$ cat config.mk
export PLATFORM = ihp-sg13g2
export DESIGN_NAME = dcpu16_fmem_flat
export DESIGN_NICKNAME = d
export VERILOG_FILES = /design/src/rtl/dcpu16_fmem_if.sv /design/src/rtl/dcpu16_fmem.sv /design/src/flat_wrapper.sv
export SDC_FILE = /design/constraint.sdc
export NUM_CORES = 2
export LEC_CHECK = 0
export ABC_AREA = 0
export BUFFER_PORTS_ARGS = -buffer_cell sg13g2_buf_2
export CORE_ASPECT_RATIO = 0.8
export CORE_UTILIZATION = 45
export DETAILED_ROUTE_END_ITERATION = 6
export SETUP_SLACK_MARGIN = 0.3
export SLEW_MARGIN = 20
export SYNTH_ARGS = -nofsm -noshare
export SYNTH_HDL_FRONTEND = slang
export SYNTH_SLANG_ARGS = --single-unit
$ cat constraint.sdc
create_clock -name clk -period 1.9 [get_ports clk]
set_clock_uncertainty 0.05 [all_clocks]
set_input_delay 0.095 -clock clk [delete_from_list [all_inputs] [get_ports clk]]
set_output_delay 0.095 -clock clk [all_outputs]
set_load 0.05 [all_outputs]
$ cat src/rtl/dcpu16_fmem_if.sv
// DCPU16 fetch bus: one master request channel, one responder.
// Master holds f_stb until it sees the single-cycle f_ack.
interface dcpu16_fmem_if;
  logic [15:0] f_adr;
  logic        f_stb;
  logic        f_wre;
  logic [15:0] f_dto;
  logic [15:0] f_dti;
  logic        f_ack;

  modport master (
    output f_adr, f_stb, f_wre, f_dto,
    input  f_dti, f_ack
  );

  modport slave (
    input  f_adr, f_stb, f_wre, f_dto,
    output f_dti, f_ack
  );
endinterface

$ cat src/rtl/dcpu16_fmem.sv
// DCPU16 fetch-bus memory responder with programmable wait states.
// Single-port word memory; registered ack and read data.
module dcpu16_fmem #(
  parameter int AW   = 8,
  parameter int WAIT = 1
) (
  input logic          clk,
  input logic          rst,
  dcpu16_fmem_if.slave bus
);

  typedef enum logic [1:0] {
    S_IDLE,
    S_WAIT,
    S_ACK
  } state_t;

  localparam logic [3:0] WLOAD =
    (WAIT > 0) ? 4'(WAIT - 1) : 4'd0;

  state_t      state;
  logic [3:0]  cnt;
  logic [15:0] adr_q;
  logic [15:0] dto_q;
  logic        wre_q;
  logic        ack_q;
  logic [15:0] dti_q;

  logic [15:0] mem [2**AW];

  logic        go_ack;
  logic        use_in;
  logic [15:0] adr_n;
  logic [15:0] dto_n;
  logic        wre_n;
  logic        in_rng;
  logic [15:0] rd_data;

  // With no wait states the request goes straight from IDLE to ACK,
  // so the live bus inputs must be used on that edge.
  always_comb begin
    go_ack  = 1'b0;
    use_in  = (state == S_IDLE);
    adr_n   = use_in ? bus.f_adr : adr_q;
    dto_n   = use_in ? bus.f_dto : dto_q;
    wre_n   = use_in ? bus.f_wre : wre_q;
    unique case (state)
      S_IDLE:  go_ack = bus.f_stb && (WAIT == 0);
      S_WAIT:  go_ack = bus.f_stb && (cnt == 4'd0);
      default: go_ack = 1'b0;
    endcase
    in_rng  = (adr_n >> AW) == 16'd0;
    rd_data = 16'h0000;
    if (in_rng)
      rd_data = wre_n ? dto_n : mem[adr_n[AW-1:0]];
  end

  always_ff @(posedge clk) begin
    if (!rst && go_ack && wre_n && in_rng)
      mem[adr_n[AW-1:0]] <= dto_n;
  end

  always_ff @(posedge clk) begin
    if (rst) begin
      state <= S_IDLE;
      cnt   <= 4'd0;
      adr_q <= 16'h0000;
      dto_q <= 16'h0000;
      wre_q <= 1'b0;
      ack_q <= 1'b0;
      dti_q <= 16'h0000;
    end else begin
      ack_q <= 1'b0;
      if (go_ack) begin
        ack_q <= 1'b1;
        dti_q <= rd_data;
      end
      unique case (state)
        S_IDLE: begin
          if (bus.f_stb) begin
            adr_q <= bus.f_adr;
            dto_q <= bus.f_dto;
            wre_q <= bus.f_wre;
            if (WAIT == 0) begin
              state <= S_ACK;
            end else begin
              cnt   <= WLOAD;
              state <= S_WAIT;
            end
          end
        end
        S_WAIT: begin
          if (!bus.f_stb) begin
            cnt   <= 4'd0;
            state <= S_IDLE;
          end else if (cnt == 4'd0) begin
            state <= S_ACK;
          end else begin
            cnt <= cnt - 4'd1;
          end
        end
        S_ACK:   state <= S_IDLE;
        default: state <= S_IDLE;
      endcase
    end
  end

  assign bus.f_ack = ack_q;
  assign bus.f_dti = dti_q;

endmodule

$ cat src/flat_wrapper.sv
// flat-port wrapper written by rule: the top's interface ports become plain ports
module dcpu16_fmem_flat 
#(
  parameter int AW   = 8,
  parameter int WAIT = 1
)
  (clk, rst, bus_f_adr, bus_f_stb, bus_f_wre, bus_f_dto, bus_f_dti, bus_f_ack);
  dcpu16_fmem_if bus_i ();
  input logic clk;
  input logic rst;
  input wire logic [$bits(bus_i.f_adr)-1:0] bus_f_adr;
  input wire logic [$bits(bus_i.f_stb)-1:0] bus_f_stb;
  input wire logic [$bits(bus_i.f_wre)-1:0] bus_f_wre;
  input wire logic [$bits(bus_i.f_dto)-1:0] bus_f_dto;
  output wire logic [$bits(bus_i.f_dti)-1:0] bus_f_dti;
  output wire logic [$bits(bus_i.f_ack)-1:0] bus_f_ack;
  assign bus_i.f_adr = bus_f_adr;
  assign bus_i.f_stb = bus_f_stb;
  assign bus_i.f_wre = bus_f_wre;
  assign bus_i.f_dto = bus_f_dto;
  assign bus_f_dti = bus_i.f_dti;
  assign bus_f_ack = bus_i.f_ack;
  dcpu16_fmem #(.AW(AW), .WAIT(WAIT)) u_core (.clk(clk), .rst(rst), .bus(bus_i));
endmodule
==> impl_metrics.tcl <==
set metrics [dict create \
    status "complete, but fails checks" \
    violations "max-fanout violations, negative setup slack" \
    r2r_start "u_core.state[1]" \
    io_pins 53 \
    routed_wirelength_um 898300 \
    critPathRequiredTime_ns 2.32 \
    r2r_end "u_core.bus.f_dti[7]" \
    reg2reg_depth 18 \
    drc 0 \
    slew_headroom_pct 78.25 \
    antenna_found_initial 18 \
    p_leak_nw 24340 \
    ant_nets 0 \
    fp.dieW_um 1026 \
    dr_wl_metal3_um 435300 \
    combinationalPowerShare_pct 5.9 \
    worst_hold_path.num_cells 2 \
    fin_crit_sh_pct 147.7 \
    routed-wl-metal4_um 50610 \
    grt_usage_pct 13.15 \
    top_layer_used "Metal5" \
    path_cells "or2_2, buf_2, a21o_2, buf_16, buf_1, buf_8, buf_4, a22oi_1, a21oi_1, or4_1, a22oi_1, buf_8, o21ai_1, buf_4, a221oi_1, buf_2, a221oi_1, a21o_1" \
    swShare_pct 16.74 \
    post-route-min-period_ns 2.806 \
    row_count 209 \
    slew_violations 0 \
    clkPwrFrac_pct 38.8 \
    drtIter0Drc 11143 \
    cts_tree "built" \
    avgSynthCellArea_um2 18.82 \
    critPathBufInv 8 \
    p_seq_share_pct 55.3 \
    initial_core_util_pct 45.17 \
    place_inst 25311 \
    cts_max_level 7 \
    viasPerCell 6.172 \
    drv_fanout 5 \
    hold_end "u_core.mem[211][4]" \
    wl_metal2_um 410100 \
    fin_total_pwr_mw 214.7 \
    layout_commonest_cell "o21ai_1" \
    grt_pass1_wl_um 1285000 \
    slowest_stage "or4_1" \
    p_per_area_nw_per_um2 477.5 \
    cp.arrival_ns 3.22 \
    rsz0062_at_grt "true" \
    vias 161881 \
    worstHoldStart "u_core.mem[211][4]" \
    post-route-worst-setup-slack_ns -0.9062 \
    cts-root-buf "buf_16" \
    fmax_mhz 356.4 \
    clock_sinks 4152 \
    end_kind "register" \
    synth_seq_cells 4152 \
    clk_path_buf_depth 5 \
    vdd_drop_max_mv 20.10 \
    synth.cell_area_um2 353400 \
    numCtsBuffers 716 \
    core-area_um2 782300 \
    hold_viol_final 0 \
    dieArea_um2 848900 \
    die_h_um 827.6 \
    dp_hpwl_um 701000 \
    clock_latency_ns 0.58 \
    clkTransAtPathRegs_ns 0.03 \
    yosysWarnings 1 \
    worst_pin_slew_ns 0.5453 \
    cp_max_fo 7 \
    intPower_mw 178.7 \
    cp-start-kind "register" \
    area_growth_syn_to_layout_pct 27.23 \
    wire_per_inst_um 34.25 \
    tns_ns -1369.03 \
    drv_cap 0 \
    setup_violations 4114 \
    critical-path-max-stage-delay_ns 0.27 \
    crit_family "compound AO/OA/AOI/OAI gates" \
    min_path_type "reg -> reg" \
    grt_max_degree 17 \
    place_ws_ns -1.700 \
    grt_pass1_vias 160513 \
    layout.nets 26260 \
    final_cell_mix "o21ai_1 (4159), dfrbpq_1 (4152), tiehi (4152), nand2_1 (3981), a22oi_1 (2131)" \
    postSynthCellCount 18781 \
    r2r_setup_slack_ns -0.91 \
    synthDistinctLibCells 33 \
    ys_seq_area_share_pct 57.57 \
    overflow 0 \
    switching_power_mw 35.94 \
    taps 0 \
    worstSetupPathType "reg -> reg" \
    drive_gt1_share_pct 18.16 \
    globalplace.congestion 0.5184 \
    portBuffers 52 \
    final_cells 26230 \
    first_pass_iters 5 \
    synth_flop_cell "dfrbpq_1" \
]
## Yosys cell counts (37+ instances only)
| master | instances | area share, % |
|---|---|---|
| a21oi_1 | 1126 | 2.9 |
| a22oi_1 | 2131 | 6.5 |
| and2_1 | 37 | 0.095 |
| buf_1 | 523 | 1.1 |
| buf_16 | 132 | 1.7 |
| buf_2 | 191 | 0.49 |
| buf_4 | 668 | 2.7 |
| buf_8 | 746 | 5.0 |
| dfrbpq_1 | 4152 | 58 |
| nand2_1 | 4022 | 8.3 |
| nand2_2 | 423 | 1.3 |
| nor2_1 | 62 | 0.13 |
| nor4_1 | 85 | 0.26 |
| o21ai_1 | 4159 | 11 |
| or4_1 | 151 | 0.62 |
## metrics by stage
stage	utilization [%]	area, um2	hold slack [ns]
2_1_floorplan	-	383500	0.1508
3_3_place_gp	52.42	410100	0.2179
3_5_place_dp	52.44	410200	0.2230
4_1_cts	57.13	447000	0.01298
5_1_grt	57.47	449600	0.06479
6_report	57.47	449600	0.2300
## flip-flops by register name (all words and copies together) (netlist names)
name	count
u_core.adr_q	16
u_core.bus.f_ack	1
u_core.bus.f_dti	16
u_core.cnt	4
u_core.dto_q	16
u_core.mem	4096
u_core.state	2
u_core.wre_q	1
## power groups by stage
| stage | logic, mW | registers (mW) | clock network (mW) |
|---|---|---|---|
| final | 12.6 | 119 | 83.4 |
| after CTS | 12.1 | 119 | 83.2 |
| after detailed placement | 11.6 | 120 | 0 |
| after global placement | 11.6 | 120 | 0 |
| after floorplan | 5.50 | 120 | 0 |
| after global routing | 13.4 | 119 | 86.5 |
## worst max path at each step
stage                               start  depth (start not counted)  slack [ns]                   end
after floorplan           u_core.state[1]                         17       -0.04  u_core.bus.f_dti[10]
after global placement    u_core.state[1]                         15       -1.63   u_core.bus.f_dti[8]
after detailed placement  u_core.state[0]                         16       -1.70   u_core.bus.f_dti[8]
after CTS                 u_core.state[0]                         16       -0.91   u_core.bus.f_dti[7]
after global routing      u_core.state[1]                         17       -1.04   u_core.bus.f_dti[7]
final                     u_core.state[1]                         18       -0.91   u_core.bus.f_dti[7]
## cell families after synthesis
group | count (synthesis) | synth area share, %
AO/OA/AOI/OAI | 7448 | 20.23
buffers and inverters | 2265 | 10.99
flip-flops | 4152 | 57.57
multiplexers | 3 | 0.01541
other | 1 | 0.002054
AND/OR/NAND/NOR | 4912 | 11.18
## final cells by class
cell class                      count  area [um2]
Timing Repair Buffer             4834       71190
Clock buffer                      723       32800
Multi-Input combinational cell  12363      112000
Tie cell                         4152       30130
Sequential cell                  4152      203400
Fill cell                       39815      332700
Inverter                            5       27.22
Antenna cell                        1       5.443
## what timing repair did
action                                  4_1_cts  5_1_grt
endpoints found under the setup margin     4146     4143
setup buffers                                66       62
hold buffers                                 67        0
endpoints found under the hold margin       899        0
pin swaps                                   139      137
gates resized for setup                     298      228
## worst register-to-register path: cells and delay by family (launching register included)
family / cells / stage delay [ns]
AO/OA/AOI/OAI: 8 / 1.10
flip-flops: 1 / 0.17
AND/OR/NAND/NOR: 2 / 0.45
buffers and inverters: 8 / 0.92
## routing by layer
metal	vias up	GRT usage [%]
Metal1	80174	-
Metal2	76192	28.53
Metal3	5389	23.41
Metal4	126	0.9510
Metal5	-	0.09050
Power figures use the tool's default switching activity.
